### src/rtl/ifetch_unit_pkg.sv
// Shared definitions for the instruction-fetch unit: next-PC select codes,
// reset PC and FSM state encoding.
package ifetch_unit_pkg;

  localparam int unsigned XLEN = 32;

  localparam logic [XLEN-1:0] RESET_PC = 32'h0000_3000;
  localparam logic [XLEN-1:0] PC_STEP  = 32'h0000_0004;

  typedef enum logic [1:0] {
    NPC_N   = 2'b00,
    NPC_BEQ = 2'b01,
    NPC_J   = 2'b10,
    NPC_JR  = 2'b11
  } npc_sel_e;

  typedef enum logic [1:0] {
    ST_FETCH = 2'b00,
    ST_HOLD  = 2'b01,
    ST_ERR   = 2'b10
  } state_e;

  function automatic logic is_aligned(input logic [1:0] low_bits);
    return (low_bits == 2'b00);
  endfunction

endpackage

### src/rtl/ifetch_unit_npc_calc.sv
// Combinational next-PC generator: sequential, branch, jump and register
// targets selected by the controller's s_npc code.
module npc_calc
  import ifetch_unit_pkg::*;
(
  input  logic [XLEN-1:0] pc,
  input  logic [1:0]      s_npc,
  input  logic [XLEN-1:0] imm32,
  input  logic [XLEN-1:0] rs_data,
  input  logic [25:0]     jump_index,
  output logic [XLEN-1:0] pc_plus4,
  output logic [XLEN-1:0] npc
);

  logic [XLEN-1:0] branch_target;
  logic [XLEN-1:0] jump_target;
  npc_sel_e        sel;

  // All additions wrap modulo 2^32; no overflow is flagged.
  assign pc_plus4      = pc + PC_STEP;
  assign branch_target = pc_plus4 + (imm32 << 2);
  assign jump_target   = {pc_plus4[31:28], jump_index, 2'b00};
  assign sel           = npc_sel_e'(s_npc);

  // NOTE: every always_comb output gets a default first so no path can infer a latch.
  always_comb begin
    npc = pc_plus4;
    unique case (sel)
      NPC_N:   npc = pc_plus4;
      NPC_BEQ: npc = branch_target;
      NPC_J:   npc = jump_target;
      NPC_JR:  npc = rs_data;
    endcase
  end

endmodule

### src/rtl/ifetch_unit.sv
// Instruction-fetch unit: issues one fetch per instruction, holds the word
// until the core commits it, then advances the PC or traps on misalignment.
module ifetch_unit
  import ifetch_unit_pkg::*;
(
  input  logic            clk,
  input  logic            rst_n,
  input  logic [1:0]      s_npc,
  input  logic [XLEN-1:0] imm32,
  input  logic [XLEN-1:0] rs_data,
  input  logic            commit,
  output logic            imem_req,
  output logic [XLEN-1:0] imem_addr,
  input  logic            imem_ack,
  input  logic [XLEN-1:0] imem_rdata,
  output logic            instr_valid,
  output logic [XLEN-1:0] instr,
  output logic [XLEN-1:0] pc,
  output logic [XLEN-1:0] pc_plus4,
  output logic            addr_err
);

  state_e          state;
  state_e          state_next;
  logic [XLEN-1:0] npc;
  logic            take_ack;
  logic            take_commit;
  logic            npc_ok;

  npc_calc u_npc_calc (
    .pc         (pc),
    .s_npc      (s_npc),
    .imm32      (imm32),
    .rs_data    (rs_data),
    .jump_index (instr[25:0]),
    .pc_plus4   (pc_plus4),
    .npc        (npc)
  );

  // Strobes outside their owning state are ignored by construction.
  assign take_ack    = (state == ST_FETCH) && imem_ack;
  assign take_commit = (state == ST_HOLD) && commit;
  assign npc_ok      = is_aligned(npc[1:0]);

  assign imem_req    = (state == ST_FETCH);
  assign instr_valid = (state == ST_HOLD);
  assign imem_addr   = pc;

  always_comb begin
    state_next = state;
    unique case (state)
      ST_FETCH: if (take_ack) state_next = ST_HOLD;
      ST_HOLD:  if (take_commit) state_next = npc_ok ? ST_FETCH : ST_ERR;
      ST_ERR:   state_next = ST_ERR;
      default:  state_next = ST_FETCH;
    endcase
  end

  // NOTE: sequential state uses non-blocking assignments so every register
  // samples pre-edge values regardless of statement order.
  always_ff @(posedge clk) begin
    if (!rst_n) begin
      state    <= ST_FETCH;
      pc       <= RESET_PC;
      instr    <= '0;
      addr_err <= 1'b0;
    end else begin
      state <= state_next;
      if (take_ack) begin
        instr <= imem_rdata;
      end
      if (take_commit) begin
        if (npc_ok) begin
          pc <= npc;
        end else begin
          addr_err <= 1'b1;
        end
      end
    end
  end

endmodule

### config.mk
export PLATFORM = ihp-sg13g2
export DESIGN_NAME = ifetch_unit
export DESIGN_NICKNAME = d
export VERILOG_FILES = /design/src/rtl/ifetch_unit_pkg.sv /design/src/rtl/ifetch_unit_npc_calc.sv /design/src/rtl/ifetch_unit.sv
export SDC_FILE = /design/constraint.sdc
export NUM_CORES = 1
export LEC_CHECK = 0
export ABC_AREA = 1
export BUFFER_PORTS_ARGS = -buffer_cell sg13g2_buf_2
export CAP_MARGIN = 15
export CORE_MARGIN = 17
export CORE_UTILIZATION = 47
export CTS_CLUSTER_SIZE = 7
export DETAILED_ROUTE_END_ITERATION = 8
export PLACE_DENSITY_LB_ADDON = 0.25
export SETUP_SLACK_MARGIN = 0.2
export SLEW_MARGIN = 20
export SYNTH_ARGS = -nofsm -noshare
export SYNTH_HDL_FRONTEND = slang
export SYNTH_HIERARCHICAL = 1
export SYNTH_SLANG_ARGS = --single-unit
### constraint.sdc
create_clock -name clk -period 2.9 [get_ports clk]
set_input_delay 0.58 -clock clk [delete_from_list [all_inputs] [get_ports clk]]
set_output_delay 0.58 -clock clk [all_outputs]
set_load 0.1 [all_outputs]
==> impl_metrics.csv, run 1 <==
group,metric,value,unit
global_routing,number_of_antenna_violations_at_the_first_check_in_global_routing,0,
route,drtAntennaViolNets,0,
floorplan,floorplan.die_area,32800,um^2
route,detailedRoute.firstPassIterationCount,5,
global_routing,global_route_wire_length_before_repair,57000,um
synth,mappedNetlistArea,10200,um^2
global_routing,grt_pass1_vias,8331,
clocking,clk_transition_reported_paths,0.03,ns
critical_path,path_delay_family,"simple AND/OR/NAND/NOR gates",
placed_design,dpl.hpwl,24400,um
route,route.final.wire_length,40900,um
synth,synth_top_cell_area_share,0.323,
synth,synth_cell_type_count,30,
critical_path,critical_path_buf_inv_count,25,
timing,final-hold-violation-count,0,
timing,rsz0062_at_grt,"yes",
critical_path,crit_path_top_delay_cell,"sg13g2_nand4_1",
run,cap_viol_max_count,0,
power_and_ir_drop,power.total,3.70,mW
timing,tightestPinTransition,0.423,ns
route,routed_via_density,5.63,
status,status,"complete, but fails checks",
clocking,ctsLongestPathBuffers,2,
synth,synth-seq-cells,67,
critical_path,worst_r2r_path_depth,45,
final_layout,utilization,0.834,
route,via_count,9210,
global_routing,overflow,0,
route,drt_iter0_markers,752,
critical_path,worst-endpoint-arrival,4.40,ns
clocking,clk-insertion-delay-late,0.30,ns
final_layout,fill_cells,787,
timing,setup_viol,38,
power_and_ir_drop,power.density,211,nW/um^2
critical_path,critical_path.most_common_cell,"sg13g2_buf_1",
critical_path,timing.rr.end,"imem_addr[16]",
final_layout,antenna_cells_inserted,0,
floorplan,tap-cell-count,0,
critical_path,timing.critical_path.to_type,"register",
critical_path,r2r_setup_slack,-1.34,ns
status,failed_checks,"max-fanout violations, negative setup slack",
synth,synth-seq-area-share,0.323,
placed_design,numPortBuffers,230,
critical_path,worst-path-max-fanout,2,
route,wl_per_cell,25.0,um
timing,min_cycle_time_layout,4.24,ns
floorplan,fp.coreArea,21000,um^2
critical_path,timing.critical_path.from_type,"register",
placed_design,post_dp_cell_area,14300,um^2
synth,yosys-top-cells-area,"sg13g2_dfrbpq_1 32%, sg13g2_nand2_1 12%, sg13g2_nor2_1 9.4%",
timing,max_clock_freq,236,MHz
placed_design,place.detailed.instances,1356,
final_layout,final_cell_area,17500,um^2
critical_path,startpoint_of_the_worst_register_to_register_path,"imem_addr[3]",
floorplan,rows,38,
final_layout,nNetsFinal,1726,
global_routing,gr-usage-all-layers,0.151,
placed_design,routabilityCongestion,0.564,
critical_path,timing.critical_path.depth,45,
critical_path,required_time_of_the_critical_path,3.05,ns
final_layout,layout-drive-gt1-share,0.253,
min_path,hold_path.class,"register to register",
critical_path,critPathKind,"register to register",
clocking,clock_tree.htree_level_count,4,
synth,synth.avg_cell_area,11.3,um^2
global_routing,pin_count_of_the_biggest_net_entering_global_routing,17,
timing,drv_fanout,1,
floorplan,chipHeight,181,um
power_and_ir_drop,standby_leakage_power,389,nW
timing,final.period_utilization,1.46,
critical_path,endpoint,"imem_addr[16]",
critical_path,setup.worst_path.start,"imem_addr[3]",
clocking,cts.sink_count,67,
power_and_ir_drop,max-vdd-ir-drop,0.00961,V
floorplan,num_io_pins,233,
final_layout,area_growth,72.7,%
synth,yosys_warnings,4,
timing,relSlewSlack,0.831,
critical_path,slowest_delay,0.20,ns
final_layout,final_cell_count_no_fill,1637,
clocking,ctsRootBufferMaster,"sg13g2_buf_8",
floorplan,die_w,181,um
synth,netlist.top_cell.by_area,"sg13g2_dfrbpq_1",
timing,finalMaxSlewViolations,0,
clocking,cts_tree,"done",
timing,worst_slack,-1.34,ns
timing,fin_worst_skew,0.00906,ns
synth,post_synth_inst_count,901,
route,drc_errors,0,
timing,whs,0.288,ns
clocking,cts_buffers,17,
floorplan,floorplan.initialDensity,0.483,
## cell families (layout without fill, tap and decap cells)
kind of cell,Yosys count,in the layout,synth area share
AO/OA/AOI/OAI,59,59,0.0575
XOR/XNOR,27,27,0.0386
AND/OR/NAND/NOR,553,553,0.457
flip-flops,67,67,0.323
other,1,67,0.000714
buffers and inverters,194,864,0.123
## Yosys cell counts (all sizes together)
| library cell | number |
|---|---|
| xnor2 | 20 |
| dfrbpq | 67 |
| nand2 | 185 |
| nand3b | 14 |
| nor2b | 45 |
| a221oi | 5 |
| nand3 | 63 |
| nand4 | 20 |
| nor3 | 37 |
| buf | 67 |
| nand2b | 37 |
| tiehi | 1 |
| or2 | 3 |
| and2 | 3 |
| and3 | 2 |
| o21ai | 20 |
| a22oi | 8 |
| nor2 | 144 |
| xor2 | 7 |
| a21oi | 24 |
| inv | 127 |
| a21o | 2 |
## per-layer routing
layer | wire (um) | track usage
Metal5 | 286 | 0.000530
Metal4 | 6060 | 0.0237
Metal3 | 16000 | 0.218
Metal2 | 18500 | 0.385
## area by class of cell
type	instances	area [um^2]	area share
clock buffers	19	764	0.0435
clock inverters	13	70.8	0.00403
inverters	127	726	0.0414
multi-input cells	639	5820	0.332
flip-flops and latches	67	3290	0.187
tie cells	67	486	0.0277
repair buffers	705	6390	0.364
## repair_timing
action | 4_1_cts | 5_1_grt
endpoints found under the hold margin | 0 | 0
endpoints found under the setup margin | 26 | 41
setup buffers | 219 | 30
pin swaps | 14 | 29
hold buffers | 0 | 0
gates resized for setup | 33 | 90
## through the flow
stage,setup TNS [ns],setup slack [ns]
floorplan,-20.10,-1.28
global placement,-3.70,-0.413
detailed placement,-5.01,-0.530
CTS,-12.55,-0.610
global route,-36.65,-1.51
finish,-29.14,-1.34
## flip-flops by register name, indices dropped and copies added (netlist names)
register / flops
state: 2
addr_err: 1
imem_addr: 32
instr: 32
## worst min-delay path by stage
stage | start | end | slack [ns] | depth (start not counted)
6_report | addr_err | addr_err | 0.29 | 2
4_1_cts | addr_err | addr_err | 0.29 | 2
3_3_place_gp | addr_err | addr_err | 0.27 | 2
3_5_place_dp | addr_err | addr_err | 0.28 | 2
5_1_grt | addr_err | addr_err | 0.30 | 2
2_1_floorplan | state[1] | state[1] | 0.31 | 2
## where the power goes
part / internal, mW / switching (mW) / total, mW
combinational: 0.375 / 0.739 / 1.11
clock: 0.846 / 0.378 / 1.22
sequential: 1.32 / 0.0380 / 1.36
## worst reg2reg max path: cells and delay by family, from the launching register on
kind | cells | stage delay (ns)
buffers and inverters | 25 | 1.72
DFF | 1 | 0.18
xor gates and xnor gates | 1 | 0.16
AOI/OAI and AO/OA | 2 | 0.24
and+or+nand+nor | 17 | 1.81
## cells in the final DEF (no fill, tap or decap), types with 36 or more instances in the layout
master           instances
sg13g2_dfrbpq_1         64
sg13g2_nor2b_1          38
sg13g2_buf_2           269
sg13g2_buf_1           412
sg13g2_nand2_1         146
sg13g2_nand2b_1         36
sg13g2_nor2_1          121
sg13g2_tiehi            67
sg13g2_inv_1           123
sg13g2_nand2_2          39
sg13g2_nand3_1          63
No activity file was read; power rests on OpenSTA's default activity.
==> run 2: changes to the inputs <==
--- a/config.mk
+++ b/config.mk
@@ -9,7 +9,7 @@
 export BUFFER_PORTS_ARGS = -buffer_cell sg13g2_buf_2
 export CAP_MARGIN = 15
 export CORE_MARGIN = 17
-export CORE_UTILIZATION = 47
+export CORE_UTILIZATION = 53
 export CTS_CLUSTER_SIZE = 7
 export DETAILED_ROUTE_END_ITERATION = 8
 export PLACE_DENSITY_LB_ADDON = 0.25
==> constraint.sdc (replaced) <==
create_clock -name clk -period 4.56 [get_ports clk]
set_input_delay 0.912 -clock clk [delete_from_list [all_inputs] [get_ports clk]]
set_output_delay 0.912 -clock clk [all_outputs]
set_load 0.1 [all_outputs]
==> run 2 against run 1 <==
The run ends with max-fanout violations unresolved. Via count is 32% lower. Clock power shrank 62%. Clock skew is 0.0047 ns lower. Critical endpoint is now pc_plus4[31]. Global-route usage shrank 3.6 points. Critical path type is now register to primary output. Largest power group unchanged. Register-to-register slack better by 2.3 ns. Combinational power shrank 53%. Design area down 24%. Clock-buffer cell count down 2. Hold slack improved by 0.024 ns.
==> impl_metrics.csv, run 2 (synthesized netlist as in run 1, its figures left out) <==
group,metric,value,unit
final_layout,antenna_cells_inserted,0,
clocking,cts_buffers,17,
timing,relSlewSlack,0.875,
critical_path,timing.critical_path.to_type,"primary output",
global_routing,number_of_antenna_violations_at_the_first_check_in_global_routing,0,
route,detailedRoute.firstPassIterationCount,4,
power_and_ir_drop,combinationalPowerShare,0.284,
power_and_ir_drop,power.total,1.85,mW
floorplan,tap-cell-count,0,
global_routing,overflow,0,
clocking,ctsHoldBuffers,0,
floorplan,num_io_pins,233,
route,routed_via_density,5.08,
power_and_ir_drop,max-vdd-ir-drop,0.00444,V
critical_path,slowest_delay,0.21,ns
timing,final-hold-violation-count,0,
final_layout,layout_common_cells,"228 x sg13g2_buf_2, 174 x sg13g2_nand2_1, 132 x sg13g2_nor2_1",
critical_path,worst-endpoint-arrival,3.25,ns
power_and_ir_drop,clock_power_share,0.250,
timing,setup_viol,0,
power_and_ir_drop,power.switching_fraction,0.324,
route,wl_metal3,11900,um
power_and_ir_drop,internal-power,1.25,mW
global_routing,pin_count_of_the_biggest_net_entering_global_routing,17,
floorplan,rows,36,
final_layout,layout-drive-gt1-share,0.236,
route,route.layer.metal2.wl,13300,um
timing,finalMaxSlewViolations,0,
critical_path,worst-path-max-fanout,4,
timing,min_cycle_time_layout,4.16,ns
timing,fin_worst_skew,0.00432,ns
clocking,clock_tree.htree_level_count,4,
critical_path,required_time_of_the_critical_path,3.65,ns
final_layout,area_growth,30.5,%
placed_design,routabilityCongestion,0.565,
timing,final.period_utilization,0.912,
global_routing,grt_pass1_vias,6164,
clocking,cts_tree,"done",
floorplan,floorplan.initialDensity,0.542,
min_path,hold_path.class,"register to register",
route,drc_errors,0,
power_and_ir_drop,netSwitchingPower,0.600,mW
route,via_count,6287,
power_and_ir_drop,standby_leakage_power,400,nW
global_routing,gr-usage-all-layers,0.116,
status,status,"complete, but fails checks",
route,drtAntennaViolNets,0,
status,failed_checks,"max-fanout violations",
route,route.final.wire_length,26300,um
critical_path,crit_path_top_delay_cell,"sg13g2_dfrbpq_2",
placed_design,dpl.hpwl,21800,um
floorplan,die_w,172,um
critical_path,critPathKind,"register to primary output",
run,cap_viol_max_count,0,
timing,tightestPinTransition,0.314,ns
timing,final.setup.tns,0,ns
placed_design,numPortBuffers,230,
critical_path,timing.critical_path.from_type,"register",
floorplan,chipHeight,172,um
clocking,cts.sink_count,67,
final_layout,mostFrequentLayoutCell,"sg13g2_buf_2",
floorplan,fp.coreArea,18700,um^2
power_and_ir_drop,power.density,140,nW/um^2
power_and_ir_drop,p_seq_frac,0.467,
route,metal4RoutedLength,1120,um
clocking,clk_transition_reported_paths,0.04,ns
route,drt_iter0_markers,336,
critical_path,critical_path.most_common_cell,"sg13g2_nor2_2",
final_layout,nNetsFinal,1328,
route,wl_per_cell,21.3,um
timing,rsz0062_at_grt,"yes",
clocking,ctsLongestPathBuffers,2,
clocking,clk-insertion-delay-late,0.33,ns
timing,drv_fanout,1,
final_layout,utilization,0.707,
floorplan,floorplan.die_area,29700,um^2
clocking,ctsRootBufferMaster,"sg13g2_buf_4",
timing,max_clock_freq,240,MHz
global_routing,global_route_wire_length_before_repair,39400,um
==> run 2: worst max-delay path: cells and delay by family (launching register included) <==
family	cells	cell delay [ns]
xor gates and xnor gates	1	0.17
buffers and inverters	9	0.54
DFF	1	0.21
and+or+nand+nor	22	2.03
==> run 2: power by group through the flow <==
stage                     clock network, mW  logic, mW  registers (mW)
final                                 0.463      0.525           0.864
after global placement                    0      0.512           0.872
after global routing                  0.501      0.562           0.869
after detailed placement                  0      0.518           0.874
after CTS                             0.471      0.520           0.866
after floorplan                           0      0.282           0.990
==> run 2: final timing paths <==
path	endpoint	slack (ns)	depth (start not counted)	start
max	pc_plus4[31]	0.40	32	imem_addr[4]
min reg2reg	instr[28]	0.31	2	instr[28]
max reg2reg	imem_addr[30]	0.97	45	imem_addr[4]
min	instr[28]	0.31	2	instr[28]
==> run 2: what timing repair did <==
action / CTS / global route
endpoints found under the setup margin: 2 / 5
pin swaps: 0 / 16
setup buffers: 0 / 33
gates resized for setup: 4 / 1
cloned: 0 / 0
==> run 2: final cells by class <==
cell class | instances | area [um^2]
clock buffer | 17 | 392
fill | 1054 | 5490
multi-input combinational | 639 | 5620
tie | 67 | 486
sequential | 67 | 3290
clock inverter | 13 | 70.8
inverter | 127 | 709
timing repair buffer | 307 | 2690
==> run 2: through the flow <==
stage                     cells  hold slack [ns]  setup WS [ns]  instance area [um^2]
after floorplan             967            0.314          0.260                 10600
after global placement     1174            0.276          0.614                 12500
after detailed placement   1174            0.299          0.523                 12500
after CTS                  1204            0.309          0.214                 13000
after global routing       1237            0.329          0.112                 13300
final                      1237            0.311          0.400                 13300
==> run 2: per-layer routing <==
metal	track usage	part of all wire	up-vias
Metal1	-	-	3421
Metal3	0.189	0.45	142
Metal5	0	0	-
Metal2	0.283	0.51	2724
Metal4	0.000460	0.043	0
==> run 3: changes to the inputs <==
--- a/config.mk
+++ b/config.mk
@@ -8,6 +8,7 @@
 export ABC_AREA = 1
 export BUFFER_PORTS_ARGS = -buffer_cell sg13g2_buf_2
 export CAP_MARGIN = 15
+export CORE_ASPECT_RATIO = 0.8
 export CORE_MARGIN = 17
 export CORE_UTILIZATION = 53
 export CTS_CLUSTER_SIZE = 7
==> run 3 against run 2 <==
The run still ends with max-fanout violations unresolved. Global-route usage increased by 0.54 points. Routed wire length up 11%. Die area grew 0.20%. Sequential power hardly changed. First-iteration DRC count increased by 22%. Register-to-register slack worse by 0.92 ns. Combinational power increased by 3.8%. Critical path depth up 21. Worst setup slack got worse by 0.35 ns. Total power rose by 18%.
==> impl_metrics.csv, run 3 (synthesized netlist as in run 1, its figures left out) <==
group,metric,value,unit
clocking,cts_tree,"done",
clocking,cts_buffers,17,
clocking,ctsLongestPathBuffers,2,
global_routing,pin_count_of_the_biggest_net_entering_global_routing,17,
timing,finalMaxSlewViolations,0,
critical_path,critical_path.most_common_cell,"sg13g2_buf_1",
clocking,clk-insertion-delay-late,0.29,ns
floorplan,num_io_pins,233,
timing,whs,0.307,ns
global_routing,global_route_wire_length_before_repair,41100,um
power_and_ir_drop,max-vdd-ir-drop,0.00427,V
power_and_ir_drop,standby_leakage_power,370,nW
critical_path,worst-path-max-fanout,4,
critical_path,timing.critical_path.to_type,"register",
final_layout,antenna_cells_inserted,0,
clocking,cts.sink_count,67,
final_layout,mostFrequentLayoutCell,"sg13g2_buf_2",
critical_path,critical_path_buf_inv_count,41,
final_layout,utilization,0.759,
global_routing,overflow,0,
route,drt_iter0_markers,409,
power_and_ir_drop,power.total,2.19,mW
global_routing,number_of_antenna_violations_at_the_first_check_in_global_routing,0,
timing,drv_fanout,1,
critical_path,path_delay_family,"buffers and inverters",
final_layout,register_area,3290,um^2
route,routed_via_density,5.22,
status,failed_checks,"max-fanout violations",
floorplan,die_w,189,um
final_layout,fill_cells,908,
min_path,hold_path.class,"register to register",
timing,final-hold-violation-count,0,
final_layout,nNetsFinal,1393,
placed_design,numPortBuffers,230,
timing,rsz0062_at_grt,"yes",
floorplan,floorplan.initialDensity,0.545,
critical_path,timing.critical_path.from_type,"register",
final_layout,layout_common_cells,"225 x sg13g2_buf_2, 172 x sg13g2_nand2_1, 144 x sg13g2_buf_1",
clocking,ctsRootBufferMaster,"sg13g2_buf_8",
status,status,"complete, but fails checks",
route,detailedRoute.firstPassIterationCount,8,
critical_path,crit_path_top_delay_cell,"sg13g2_dfrbpq_2",
timing,setup_viol,0,
timing,min_cycle_time_layout,4.51,ns
route,route.final.wire_length,29200,um
floorplan,chipHeight,158,um
floorplan,rows,32,
critical_path,slowest_delay,0.20,ns
floorplan,floorplan.die_area,29800,um^2
clocking,clk_transition_reported_paths,0.03,ns
critical_path,worst-endpoint-arrival,4.69,ns
placed_design,routabilityCongestion,0.574,
final_layout,layout-drive-gt1-share,0.226,
floorplan,fp.coreArea,18600,um^2
global_routing,gr-usage-all-layers,0.121,
timing,relSlewSlack,0.820,
timing,final.setup.tns,0,ns
timing,fin_worst_skew,0.00402,ns
placed_design,dpl.hpwl,22300,um
final_layout,multi_input_comb_area,5640,um^2
route,wl_per_cell,22.4,um
timing,max_clock_freq,222,MHz
placed_design,post_dp_cell_area,12500,um^2
critical_path,critPathKind,"register to register",
critical_path,required_time_of_the_critical_path,4.74,ns
timing,final.period_utilization,0.990,
run,cap_viol_max_count,0,
final_layout,area_growth,39.2,%
route,drtAntennaViolNets,0,
route,drc_errors,0,
route,via_count,6801,
global_routing,grt_pass1_vias,6295,
clocking,clock_tree.htree_level_count,4,
timing,tightestPinTransition,0.452,ns
final_layout,final_cell_area,14100,um^2
power_and_ir_drop,power.density,155,nW/um^2
floorplan,tap-cell-count,0,
-- run 3: cell type report --
| class | count | area share |
|---|---|---|
| Sequential cell | 67 | 0.232 |
| Timing Repair Buffer | 372 | 0.225 |
| Inverter | 127 | 0.0502 |
| Clock inverter | 13 | 0.00500 |
| Tie cell | 67 | 0.0344 |
| Multi-Input combinational cell | 639 | 0.399 |
| Clock buffer | 19 | 0.0540 |
-- run 3: tightest hold or removal path: stages, from the launching register on --
cell             delay (ns)
sg13g2_dfrbpq_1        0.18
sg13g2_nor2_1          0.06
sg13g2_nor3_1          0.03
-- run 3: power breakdown --
part	switching [mW]	internal [mW]	total [mW]
combinational	0.397	0.148	0.545
sequential	0.0247	0.841	0.866
clock	0.238	0.538	0.776
total	0.660	1.53	2.19
-- run 3: timing repair --
item	in CTS	in global routing
endpoints found under the setup margin	2	6
gates cloned	0	0
setup buffers	0	95
gates resized for setup	3	12
pin swaps	1	18
hold buffers	0	0
-- run 3: final timing paths --
kind                            slack, ns           end    startpoint  depth (start not counted)
worst min-delay path                 0.31     instr[30]     instr[30]                          2
worst min register to register       0.31     instr[30]     instr[30]                          2
worst max-delay path                 0.05  imem_addr[7]  imem_addr[2]                         53
worst max register to register       0.05  imem_addr[7]  imem_addr[2]                         53
-- run 3: per-layer routing --
| layer | GRT usage | up-vias | routed length (um) |
|---|---|---|---|
| Metal1 | - | 3558 | - |
| Metal2 | 0.286 | 2999 | 14000 |
| Metal3 | 0.207 | 240 | 13400 |
| Metal4 | 0.00203 | 4 | 1770 |
| Metal5 | 0 | - | 11 |
-- run 3: per-stage QoR --
step           worst slack (ns)  instances
3_5_place_dp              0.459       1177
6_report                 0.0457       1304
5_1_grt                  -0.234       1304
4_1_cts                   0.193       1209
3_3_place_gp              0.576       1177
2_1_floorplan             0.260        967
